## src/rtl/exu_pkg.sv

```systemverilog
// Shared types and default parameters for the execution-unit dispatcher.
package exu_pkg;

   localparam int         CHN_NUM_DEF = 5;
   localparam logic [4:0] MC_MASK_DEF = 5'b00110;
   localparam int         TMO_CYC_DEF = 255;

   typedef enum logic [1:0] {
      ST_IDLE,
      ST_WAIT,
      ST_DRAIN
   } exu_disp_st_e;

   // Counter width able to hold max_val; never narrower than one bit.
   function automatic int cnt_width(input int max_val);
      return (max_val < 1) ? 1 : $clog2(max_val + 1);
   endfunction

endpackage

```

## src/rtl/exu_disp_tmo.sv

```systemverilog
// Saturating cycle counter for WAIT/DRAIN; flags the cycle on which the limit is reached.
module exu_disp_tmo #(
   parameter int W = 8
) (
   input  logic         clk,
   input  logic         rst,
   input  logic         clear,
   input  logic         enable,
   input  logic [W-1:0] limit,
   output logic         expired
);

   logic [W-1:0] cnt_q, cnt_d;

   // NOTE: next-state gets its default first so no path leaves it unassigned (no latch).
   always_comb begin
      cnt_d = cnt_q;
      if (clear)
         cnt_d = '0;
      else if (enable && (cnt_q != '1))
         cnt_d = cnt_q + W'(1);
   end

   // NOTE: sequential state is written with non-blocking assignments only.
   always_ff @(posedge clk or posedge rst) begin
      if (rst) cnt_q <= '0;
      else     cnt_q <= cnt_d;
   end

   // The current cycle counts toward the limit, so expiry lands on the limit-th cycle.
   assign expired = enable && (limit != '0) &&
                    (({1'b0, cnt_q} + (W+1)'(1)) >= {1'b0, limit});

endmodule

```

## src/rtl/exu_dispatch.sv

```systemverilog
// Dispatches one instruction at a time to a one-hot selected execution channel,
// tracking multi-cycle completion, flush drain and timeout.
module exu_dispatch import exu_pkg::*; #(
   parameter int                 CHN_NUM = CHN_NUM_DEF,
   parameter logic [CHN_NUM-1:0] MC_MASK = CHN_NUM'(MC_MASK_DEF),
   parameter int                 TMO_CYC = TMO_CYC_DEF
) (
   input  logic               clk,
   input  logic               rst,
   input  logic               req_vld,
   input  logic [CHN_NUM-1:0] req_cls,
   output logic               req_rdy,
   input  logic               fl_vld,
   output logic [CHN_NUM-1:0] chn_sel,
   input  logic [CHN_NUM-1:0] chn_rdy,
   input  logic [CHN_NUM-1:0] chn_done,
   output logic [CHN_NUM-1:0] chn_kill,
   output logic               busy,
   output logic [31:0]        retire_cnt,
   output logic               err_ill,
   output logic               err_tmo
);

   localparam int IDX_W = (CHN_NUM > 1) ? $clog2(CHN_NUM) : 1;
   localparam int TMR_W = cnt_width(TMO_CYC);

   exu_disp_st_e       state_q, state_d;
   logic [IDX_W-1:0]   cur_q, cur_d, req_idx;
   logic [31:0]        retire_q, retire_d;
   logic [CHN_NUM-1:0] cur_oh, sel_c, kill_c;
   logic               req_onehot, cur_done, tmo_expired;
   logic               rdy_c, ill_c, tmo_c;

   assign req_onehot = (req_cls != '0) && ((req_cls & (req_cls - CHN_NUM'(1))) == '0);
   assign cur_oh     = CHN_NUM'(1) << cur_q;
   assign cur_done   = |(chn_done & cur_oh);

   always_comb begin
      req_idx = '0;
      for (int c = 0; c < CHN_NUM; c++)
         if (req_cls[c]) req_idx = IDX_W'(c);
   end

   exu_disp_tmo #(.W(TMR_W)) u_tmo (
      .clk     (clk),
      .rst     (rst),
      .clear   (state_q == ST_IDLE),
      .enable  (state_q != ST_IDLE),
      .limit   (TMR_W'(TMO_CYC)),
      .expired (tmo_expired)
   );

   always_comb begin
      state_d  = state_q;
      cur_d    = cur_q;
      retire_d = retire_q;
      sel_c    = '0;
      kill_c   = '0;
      rdy_c    = 1'b0;
      ill_c    = 1'b0;
      tmo_c    = 1'b0;
      unique case (state_q)
         ST_IDLE: begin
            if (fl_vld) begin
               rdy_c = 1'b1;
            end else if (req_vld) begin
               if (!req_onehot) begin
                  rdy_c = 1'b1;
                  ill_c = 1'b1;
               end else begin
                  sel_c = req_cls;
                  if (|(req_cls & chn_rdy)) begin
                     if (|(req_cls & MC_MASK)) begin
                        cur_d   = req_idx;
                        state_d = ST_WAIT;
                     end else begin
                        rdy_c    = 1'b1;
                        retire_d = retire_q + 32'd1;
                     end
                  end
               end
            end
         end
         ST_WAIT: begin
            // Flush beats completion; completion beats a same-cycle timeout.
            sel_c = cur_oh;
            if (fl_vld) begin
               sel_c   = '0;
               rdy_c   = 1'b1;
               kill_c  = cur_oh;
               state_d = ST_DRAIN;
            end else if (cur_done) begin
               rdy_c    = 1'b1;
               retire_d = retire_q + 32'd1;
               state_d  = ST_IDLE;
            end else if (tmo_expired) begin
               sel_c   = '0;
               rdy_c   = 1'b1;
               tmo_c   = 1'b1;
               kill_c  = cur_oh;
               state_d = ST_IDLE;
            end
         end
         ST_DRAIN: begin
            if (cur_done) begin
               state_d = ST_IDLE;
            end else if (tmo_expired) begin
               tmo_c   = 1'b1;
               kill_c  = cur_oh;
               state_d = ST_IDLE;
            end
         end
         default: state_d = ST_IDLE;
      endcase
   end

   always_ff @(posedge clk or posedge rst) begin
      if (rst) begin
         state_q  <= ST_IDLE;
         cur_q    <= '0;
         retire_q <= '0;
      end else begin
         state_q  <= state_d;
         cur_q    <= cur_d;
         retire_q <= retire_d;
      end
   end

   // Combinational outputs are masked so that everything reads 0 while reset is held.
   assign chn_sel    = rst ? '0 : sel_c;
   assign chn_kill   = rst ? '0 : kill_c;
   assign req_rdy    = !rst && rdy_c;
   assign err_ill    = !rst && ill_c;
   assign err_tmo    = !rst && tmo_c;
   assign busy       = !rst && (state_q != ST_IDLE);
   assign retire_cnt = retire_q;

endmodule

```

## config.mk

```make
export PLATFORM = asap7
export DESIGN_NAME = exu_dispatch
export DESIGN_NICKNAME = d
export VERILOG_FILES = /design/src/rtl/exu_pkg.sv /design/src/rtl/exu_disp_tmo.sv /design/src/rtl/exu_dispatch.sv
export SDC_FILE = /design/constraint.sdc
export NUM_CORES = 1
export LEC_CHECK = 0
export ABC_CLOCK_PERIOD_IN_PS = 1130
export BUFFER_PORTS_ARGS = -buffer_cell BUFx4_ASAP7_75t_R
export CAP_MARGIN = 30
export CORE_MARGIN = 1.5
export CORE_UTILIZATION = 60
export CORNER = TC
export CTS_CLUSTER_DIAMETER = 5
export DETAILED_ROUTE_END_ITERATION = 7
export PLACE_DENSITY = 0.88
export SYNTH_ARGS = -nofsm -noshare
export SYNTH_HDL_FRONTEND = slang
export SYNTH_SLANG_ARGS = --single-unit
```

## constraint.sdc

```tcl
# times in ps, capacitances in fF
create_clock -name clk -period 1130 [get_ports clk]
set_clock_uncertainty 15 [all_clocks]
set_input_delay 56.5 -clock clk [delete_from_list [all_inputs] [get_ports clk]]
set_output_delay 56.5 -clock clk [all_outputs]
set_load 5 [all_outputs]
```

==> run_results.csv, run 1 <==
group,metric,value,unit
setup_path,end_kind,"output pin",
routing,drt_iter0_markers,81,
routing,postRouteAntennaNets,0,
routing,m4_length,72,um
clock_tree,ctsHoldBuffers,0,
setup_path,path_class,"flip-flop to output pin",
timing,period_share,44.6,%
die,die_h,11.1,um
synth,synth_seq_area_share,43.9,%
timing,relSlewSlack,29.8,%
job,drv_cap,0,
routing,wl_m3,398,um
setup_path,cpPeakStageDelay,91,ps
routing,routed_via_density,6.48,
die,rows,29,
timing,max_freq,1.99,GHz
die,die_w,11.1,um
pwr,ir_drop,0.589,mV
timing,hold_viol,0,
clock_tree,postCtsResizedCells,0,
final_layout,drive_gt1_share,36.7,%
timing,finalSetupViolations,0,
synth,synth_largest_area_cell,"DFFASRHQNx1",
clock_tree,htreeDepth,2,
global_routing,grt.total_usage,7.58,%
synth,yosysMostFrequentCell,"INVx1",
setup_path,cp_slowest_cell,"DFFASRHQNx1",
routing,wl,760,um
pwr,p_leak,43.5,nW
setup_path,crit_family,"simple AND/OR/NAND/NOR gates",
synth,synth_common_cells,"INVx1 (49), DFFASRHQNx1 (45), XNOR2x2 (25)",
placement,dpl.hpwl,607,um
setup_path,cp_num_buf_inv,1,
clock_tree,post-cts-setup-buffers,0,
pwr,power.density,2040,nW/um^2
final_layout,final_nets,402,
synth,ys_seq_elements,45,
clock_tree,ctsRootBufferMaster,"BUFx2",
routing,wirelength_m2,260,um
routing,drt_pre_antenna_iters,4,
timing,worstMarginPinSlew,225,ps
setup_path,r2r-start,"retire_cnt[1]$_DFFE_PP0P_",
synth,netlist_area,38.9,um^2
worst_hold_path,hp-class,"primary input to flip-flop",
placement,portBuffers,64,
synth,async_flop_share,100,%
setup_path,cp-start-kind,"flip-flop",
clock_tree,ctsLongestPathBuffers,2,
global_routing,overflow,0,
routing,vias,2862,
die,dieArea,122,um^2
die,core_area,62.6,um^2
timing,fin_crit,504,ps
setup_path,arrival,432,ps
routing,avgRoutedWirePerCell,1.72,um
setup_path,cp_cell_sequence,"AND2x4 > OR5x1 > OR4x1 > AOI211x1 > OA21x2 > AO21x1 > AND4x1 > BUFx4",
clock_tree,clk_latency,55,ps
routing,drc_errors,0,
clock_tree,tritoncts,"done",
timing,rsz0062_at_grt,"no",
synth,postSynthCellCount,271,
synth,syn_area_per_cell,0.144,um^2
timing,totalNegativeSetupSlack,0,ps
clock_tree,clkSlewWorstSetupHoldPaths,36,ps
global_routing,grt_first_pass_wirelength,1250,um
status,outcome,"finished, final reports clean",
clock_tree,clock-sinks,45,
setup_path,worstPathRequired,1059,ps
final_layout,areaGrowthSynthToFinish,27.7,%
synth,synth-main-ff-cell,"DFFASRHQNx1",
synth,ys_warn_count,1,
final_layout,n_fill_cell,306,
die,io_pins,65,
die,initial_core_util,62.2,%
setup_path,crit_fanout,10,
worst_hold_path,min_from,"fl_vld",
final_layout,final_util,79.4,%
synth,synth_area_leaders,"DFFASRHQNx1 (44%), XNOR2x2 (10%), INVx1 (5.5%)",
global_routing,grt_pass1_vias,2699,
synth,synth.distinct_cells,34,
clock_tree,cts_inserted_buffers,5,
placement,gp_congestion,0.534,
synth,synth_top_area_share,43.9,%
global_routing,grt_max_degree,54,
timing,slew_violations,0,
final_layout,insertedDiodeCount,0,
setup_path,crit_path_start,"state_q[1]$_DFFE_PP0P_",
## cell families after synthesis
family / after synthesis / share of synthesized area (%)
AOI/OAI and AO/OA: 40 / 12.0
xor gates and xnor gates: 32 / 13.3
buffers and inverters: 52 / 6.07
DFF: 45 / 43.9
other: 1 / 0.112
and+or+nand+nor: 101 / 24.7
## registers in the layout, indices dropped and copies added (netlist names)
name         count
retire_cnt      32
cur_q            3
u_tmo.cnt_q      8
state_q          2
## metrics by stage
step	setup slack, ps	instance area, um^2	power (W)	std cells	hold WS (ps)
2_1_floorplan	716	40.8	0.0000667	315	42.1
3_3_place_gp	699	48.8	0.0000746	434	43.7
3_5_place_dp	694	48.8	0.0000751	434	44.9
4_1_cts	627	49.7	0.000101	442	12.7
5_1_grt	615	49.7	0.000105	442	9.73
6_report	626	49.7	0.000101	442	14.2
## metal layers
metal / vias to the layer above / share of wire (%) / track usage (%)
M1: 1099 / - / -
M2: 1527 / 34 / 15.2
M3: 201 / 52 / 16.7
M4: 35 / 9.5 / 2.51
M5: 0 / 3.8 / 2.29
M6: 0 / 0 / 0
M7: - / 0 / 0
## final timing paths
path	endpoint	slack, ps	depth (start not counted)
max in group asynchronous	retire_cnt[4]$_DFFE_PP0P_	1015	2
worst max-delay path	chn_kill[3]	626	8
worst max register to register	retire_cnt[31]$_DFFE_PP0P_	693	7
worst min-delay path	state_q[1]$_DFFE_PP0P_	14	2
worst min register to register	retire_cnt[31]$_DFFE_PP0P_	42	1
min in group asynchronous	retire_cnt[21]$_DFFE_PP0P_	32	2
## where the power goes
part           switching [W]  total (W)  internal (W)  leakage, nW
Combinational      0.0000173  0.0000315     0.0000142         35.2
Clock              0.0000145  0.0000273     0.0000128         1.02
Sequential        0.00000567  0.0000425     0.0000368         7.27
Total              0.0000375   0.000101     0.0000637         43.5
## cell usage in the layout (no fill, tap or decap), types with 3 or more instances in the layout
master       count
XOR2x2           4
INVx1           48
OR2x2            6
AO32x1           6
TIEHIx1         45
OR3x1           15
AND4x1           4
XNOR2x2         25
OR5x1            8
AND3x1          13
NAND2x1          6
AOI21x1          7
OR4x1           12
OAI21x1          5
AND2x2          21
XNOR2x1          3
NOR2x1           7
AO21x1          12
BUFx2            6
BUFx4           64
DFFASRHQNx1     45
## cell type report
cell class	instances	area [um^2]	area share, %
tie	45	1.97	3.96
timing repair buffer	64	6.53	13.1
clock buffer	8	0.846	1.70
multi-input combinational	173	19.4	39.1
sequential	45	17.1	34.3
tap	58	1.69	3.40
inverter	49	2.16	4.34
Power figures use the tool's default switching activity.
==> inputs of run 2 (changes only) <==
Settings changed: ABC_CLOCK_PERIOD_IN_PS 1130 to 480, CORE_UTILIZATION 60 to 55, PLACE_DENSITY 0.88 to 0.82.
Clock period 1130 ps to 480 ps, I/O delays scaled along.
==> run 2 against run 1 <==
Net effect: non-clock buffer count up 11; first-iteration DRC count increased by 20%; utilization is 4.7 points lower; final cell count is 2.9% higher; routed wire length is 0.39% lower; sequential share of layout area shrank 0.63 points; die area up 6.6%; flip-flop and latch count did not move; worst hold slack got worse by 6.7 ps; via count is 1.3% higher; sequential power up 130%; worst setup slack worse by 600 ps; critical path type unchanged; critical endpoint unchanged; largest power group unchanged; highest routed layer unchanged.
==> run_results.csv, run 2 (same netlist as run 1, synthesis figures left out) <==
group,metric,value,unit
status,outcome,"finished, final reports clean",
global_routing,grt_pass1_vias,2648,
die,io_pins,65,
timing,max_freq,2.19,GHz
timing,worstMarginPinSlew,126,ps
final_layout,largest_reg_flops,32,
global_routing,grt_first_pass_wirelength,1250,um
final_layout,drive_gt1_share,38.5,%
pwr,p_sw_share,37.7,%
die,die_h,11.4,um
clock_tree,ctsLongestPathBuffers,2,
worst_hold_path,hp-class,"primary input to asynchronous set/reset pin",
clock_tree,clk_latency,56,ps
global_routing,overflow,0,
placement,gp_congestion,0.525,
die,die_w,11.4,um
setup_path,crit_fanout,10,
routing,routed_via_density,6.37,
pwr,p_leak,44.7,nW
clock_tree,clock-sinks,45,
final_layout,areaGrowthSynthToFinish,30.1,%
pwr,ir_drop,1.74,mV
global_routing,grt.total_usage,7.12,%
job,drv_cap,0,
timing,relSlewSlack,60.6,%
final_layout,layout_commonest_cell,"BUFx4",
routing,postRouteAntennaNets,0,
pwr,power.density,4750,nW/um^2
setup_path,worstPathRequired,441,ps
pwr,p_seq_share,40.6,%
die,core_area,67.8,um^2
final_layout,insertedDiodeCount,0,
die,initial_core_util,57.4,%
routing,avgRoutedWirePerCell,1.66,um
routing,drt_pre_antenna_iters,3,
clock_tree,tritoncts,"done",
timing,slew_violations,0,
pwr,comb_power_share,32.9,%
clock_tree,cts_inserted_buffers,5,
setup_path,cp-start-kind,"flip-flop",
final_layout,layout_common_cells,"BUFx4 (64), INVx1 (48), DFFASRHQNx1 (45), TIEHIx1 (45), XNOR2x2 (25)",
placement,dpl.hpwl,607,um
final_layout,final_nets,413,
final_layout,multi_input_area,19.4,um^2
placement,post-place-ws,71.8,ps
setup_path,end_kind,"output pin",
timing,finalSetupViolations,0,
clock_tree,clkSlewWorstSetupHoldPaths,43,ps
pwr,p_sw,0.0000907,W
pwr,clkPwrFrac,26.5,%
final_layout,n_fill_cell,360,
pwr,p_int,0.000150,W
die,dieArea,130,um^2
clock_tree,ctsRootBufferMaster,"BUFx2",
global_routing,grt_max_degree,32,
timing,hold_viol,0,
routing,drt_iter0_markers,97,
routing,vias,2898,
setup_path,arrival,417,ps
placement,portBuffers,64,
final_layout,seq_area,17.1,um^2
routing,drc_errors,0,
timing,rsz0062_at_grt,"no",
timing,layout_setup_ws,24.1,ps
setup_path,path_class,"flip-flop to output pin",
timing,fin_crit,456,ps
routing,wl,757,um
die,rows,30,
timing,totalNegativeSetupSlack,0,ps
timing,period_share,95.0,%
clock_tree,htreeDepth,2,
-- run 2: what timing repair did --
item                                    CTS  global route
hold buffers                              6             0
setup buffers                             0             2
gates resized for setup                   0             0
hold endpoints to repair                 17             0
endpoints found under the setup margin    0             2
-- run 2: path summary, 6_finish.rpt --
kind / cells after the start / startpoint / slack, ps / to
setup reg to reg: 8 / retire_cnt[1]$_DFFE_PP0P_ / 63 / retire_cnt[27]$_DFFE_PP0P_
hold reg to reg: 1 / retire_cnt[31]$_DFFE_PP0P_ / 42 / retire_cnt[31]$_DFFE_PP0P_
setup / recovery: 8 / state_q[0]$_DFFE_PP0P_ / 24 / chn_kill[3]
min in group clk: 4 / req_cls[2] / 11 / cur_q[0]$_DFFE_PP0P_
hold / removal: 4 / rst / 8 / state_q[1]$_DFFE_PP0P_
max in group asynchronous: 5 / rst / 339 / retire_cnt[20]$_DFFE_PP0P_
-- run 2: power groups by stage --
stage | clock network, W | logic [W] | registers [W]
final | 0.0000637 | 0.0000792 | 0.0000977
after global routing | 0.0000677 | 0.0000829 | 0.0000984
after CTS | 0.0000648 | 0.0000774 | 0.0000985
after detailed placement | 0 | 0.0000765 | 0.000101
after global placement | 0 | 0.0000758 | 0.000101
after floorplan | 0 | 0.0000582 | 0.0000987
-- run 2: stage by stage --
| step | instance area (um^2) | cells | power (W) | hold WS (ps) | util [%] |
|---|---|---|---|---|---|
| 6_report | 50.6 | 455 | 0.000241 | 7.52 | 74.7 |
| 3_5_place_dp | 49.2 | 439 | 0.000178 | 38.7 | 72.5 |
| 2_1_floorplan | 40.8 | 315 | 0.000157 | 15.6 | - |
| 5_1_grt | 50.6 | 455 | 0.000249 | 6.41 | 74.7 |
| 3_3_place_gp | 49.2 | 439 | 0.000177 | 39.2 | 72.5 |
| 4_1_cts | 50.4 | 453 | 0.000241 | 4.57 | 74.4 |
-- run 2: area by class of cell --
| type | count | share of cell area [%] |
|---|---|---|
| Clock inverter | 1 | 0.202 |
| Inverter | 49 | 4.26 |
| Tap cell | 60 | 3.46 |
| Timing Repair Buffer | 75 | 14.6 |
| Tie cell | 45 | 3.89 |
| Clock buffer | 7 | 1.47 |
| Sequential cell | 45 | 33.7 |
| Multi-Input combinational cell | 173 | 38.4 |
-- run 2: worst max-delay path, stage by stage (launching register included) --
cell and delay, ps:
DFFASRHQNx1 78, AND2x4 36, OR5x1 49, OR4x1 47, AOI211x1 31, OA21x2 30, AO21x1 26, AND4x1 33
BUFx4 30
-- run 2: layer usage --
metal	part of all wire (%)	wire [um]	global-route usage [%]
M5	3.0	23	2.07
M6	0	0	0
M3	52	391	15.0
M4	9.1	69	2.57
M7	0	0	0
M2	36	273	14.9
==> inputs of run 3 (changes only) <==
Settings changed: ABC_AREA set to 1, CORE_UTILIZATION 55 to 58, PLACE_DENSITY 0.82 to 0.84.
==> run 3 against run 2 <==
Net effect: worst setup slack better by 25 ps; cell area is 24% higher; synthesized cell count up 46%; maximum frequency rose by 5.8%; clock power is 18% lower; synthesized area grew 35%; worst hold slack better by 1.8 ps; utilization shrank 2.9 points; via count is 31% higher; critical endpoint is now chn_kill[1]; highest routed layer unchanged.
==> run_results.csv, run 3 <==
group,metric,value,unit
synth,ys_warn_count,1,
synth,synth-main-ff-cell,"DFFASRHQNx1",
routing,drc_errors,0,
final_layout,drive_gt1_share,29.6,%
synth,netlist_area,52.7,um^2
setup_path,path_class,"flip-flop to output pin",
die,core_area,87.2,um^2
final_layout,layout_commonest_cell,"OAI21x1",
placement,dpl.hpwl,799,um
timing,max_freq,2.32,GHz
setup_path,worstPathRequired,441,ps
synth,synth_common_cells,"OAI21x1 (73), INVx1 (50), DFFASRHQNx1 (45)",
die,rows,34,
routing,drt_iter0_markers,62,
clock_tree,postCtsResizedCells,0,
clock_tree,clock-sinks,45,
die,initial_core_util,60.4,%
final_layout,largest_reg_flops,32,
setup_path,end_kind,"output pin",
timing,totalNegativeSetupSlack,0,ps
clock_tree,htreeDepth,2,
pwr,total_power,0.000348,W
die,die_w,12.5,um
die,die_h,12.5,um
final_layout,n_fill_cell,473,
routing,wirelength_m2,366,um
status,outcome,"finished, final reports clean",
clock_tree,tritoncts,"done",
synth,synth_seq_area_share,32.4,%
timing,hold_viol,0,
routing,postRouteAntennaNets,0,
synth,yosysMostFrequentCell,"OAI21x1",
final_layout,areaGrowthSynthToFinish,18.9,%
final_layout,final_nets,524,
synth,synth_area_leaders,"DFFASRHQNx1 (32%), OAI21x1 (16%), XOR2x2 (9.7%)",
synth,async_flop_share,100,%
placement,portBuffers,64,
global_routing,grt.total_usage,8.09,%
clock_tree,ctsRootBufferMaster,"BUFx2",
clock_tree,clkSlewWorstSetupHoldPaths,38,ps
routing,vias,3794,
pwr,p_leak,52.2,nW
global_routing,grt_max_degree,36,
global_routing,grt_first_pass_wirelength,1670,um
routing,wl_m3,510,um
synth,synth.distinct_cells,34,
clock_tree,ctsLongestPathBuffers,2,
synth,synth_top_area_share,32.4,%
synth,syn_area_per_cell,0.133,um^2
placement,gp_congestion,0.550,
clock_tree,post-cts-setup-buffers,0,
setup_path,crit_fanout,11,
routing,wl,1010,um
timing,worstMarginPinSlew,134,ps
clock_tree,ctsHoldBuffers,4,
routing,m4_length,110,um
final_layout,insertedDiodeCount,0,
routing,routed_via_density,6.61,
timing,rsz0062_at_grt,"no",
timing,relSlewSlack,58.0,%
timing,slew_violations,0,
global_routing,grt_pass1_vias,3560,
synth,synth_largest_area_cell,"DFFASRHQNx1",
final_layout,layout_common_cells,"OAI21x1 (73), BUFx4 (64), INVx1 (49)",
clock_tree,cts_inserted_buffers,5,
worst_hold_path,hp-class,"primary input to flip-flop",
clock_tree,clk_latency,57,ps
pwr,power.density,5560,nW/um^2
pwr,ir_drop,3.32,mV
timing,period_share,89.8,%
synth,ys_seq_elements,45,
die,dieArea,157,um^2
die,io_pins,65,
job,drv_cap,0,
global_routing,overflow,0,
routing,top_layer,"M5",
setup_path,cp-start-kind,"flip-flop",
setup_path,arrival,392,ps
timing,fin_crit,431,ps
routing,avgRoutedWirePerCell,1.77,um
routing,drt_pre_antenna_iters,4,
timing,finalSetupViolations,0,
synth,postSynthCellCount,395,
## run 3: cell types whose count changed after synthesis, sizes merged, moves of 9 or more
cell	previous run	this run
NOR2	7	40
NAND2	6	43
AND2	22	9
XOR2	4	32
OR3	17	4
OR4	14	3
INV	49	60
XNOR2	28	1
OAI21	5	73
BUF	3	12
## run 3: kinds of logic (layout without fill, tap and decap cells)
kind of cell,count (synthesis),count (layout),synth area share [%]
simple gates,136,136,25.5
other cells,1,45,0.0830
buf+inv,72,139,8.44
compound gates,108,108,23.5
xor+xnor,33,33,10.0
flops,45,45,32.4
## run 3: through the flow
step	area, um^2	setup WS, ps	std cells	utilization [%]	hold slack (ps)
2_1_floorplan	54.6	120	439	-	30.2
4_1_cts	62.7	47.6	574	71.8	7.01
3_5_place_dp	61.8	116	562	70.8	44.6
3_3_place_gp	61.8	124	562	70.8	43.0
5_1_grt	62.7	33.2	574	71.8	6.57
6_report	62.7	49.0	574	71.8	9.35
## run 3: worst paths after layout
kind	slack, ps	to	cells past startpoint	startpoint
max reg2reg	130	retire_cnt[17]$_DFFE_PP0P_	8	cur_q[0]$_DFFE_PP0P_
min	9	state_q[0]$_DFFE_PP0P_	5	fl_vld
min in group asynchronous	12	u_tmo.cnt_q[4]$_DFFE_PP0P_	4	rst
max	49	chn_kill[1]	9	state_q[1]$_DFFE_PP0P_
max in group asynchronous	332	retire_cnt[21]$_DFFE_PP0P_	5	rst
min reg2reg	42	u_tmo.cnt_q[3]$_DFFE_PP0P_	1	u_tmo.cnt_q[3]$_DFFE_PP0P_
## run 3: critical path, cell delays in order (launching register included)
cell and delay [ps]:
DFFASRHQNx1 87, AND2x4 36, INVx2 29, AND3x1 43, NAND2x2 21, OAI21x1 20, AND2x2 33, NAND2x2 16
AOI21x1 15, BUFx4 32
## run 3: metal layers
metal  track usage [%]  vias to the layer above
M1                   -                     1456
M2                18.3                     2076
M3                17.0                      226
M4                2.51                       36
M5                1.39                        0
M6                   0                        0
M7                   0                        -
## run 3: power by group
| part | leakage [nW] | switching [W] | internal [W] |
|---|---|---|---|
| combinational | 45.1 | 0.000134 | 0.0000606 |
| sequential | 6.53 | 0.0000176 | 0.0000839 |
| clock | 0.580 | 0.0000367 | 0.0000157 |
## run 3: area by class of cell
cell class / instances / area [um^2] / share of cell area (%)
tie: 45 / 1.97 / 3.14
tap: 68 / 1.98 / 3.16
timing repair buffer: 71 / 7.09 / 11.3
clock buffer: 7 / 0.510 / 0.815
clock inverter: 1 / 0.0875 / 0.140
sequential: 45 / 17.1 / 27.2
inverter: 60 / 2.81 / 4.49
multi-input combinational: 277 / 31.1 / 49.7
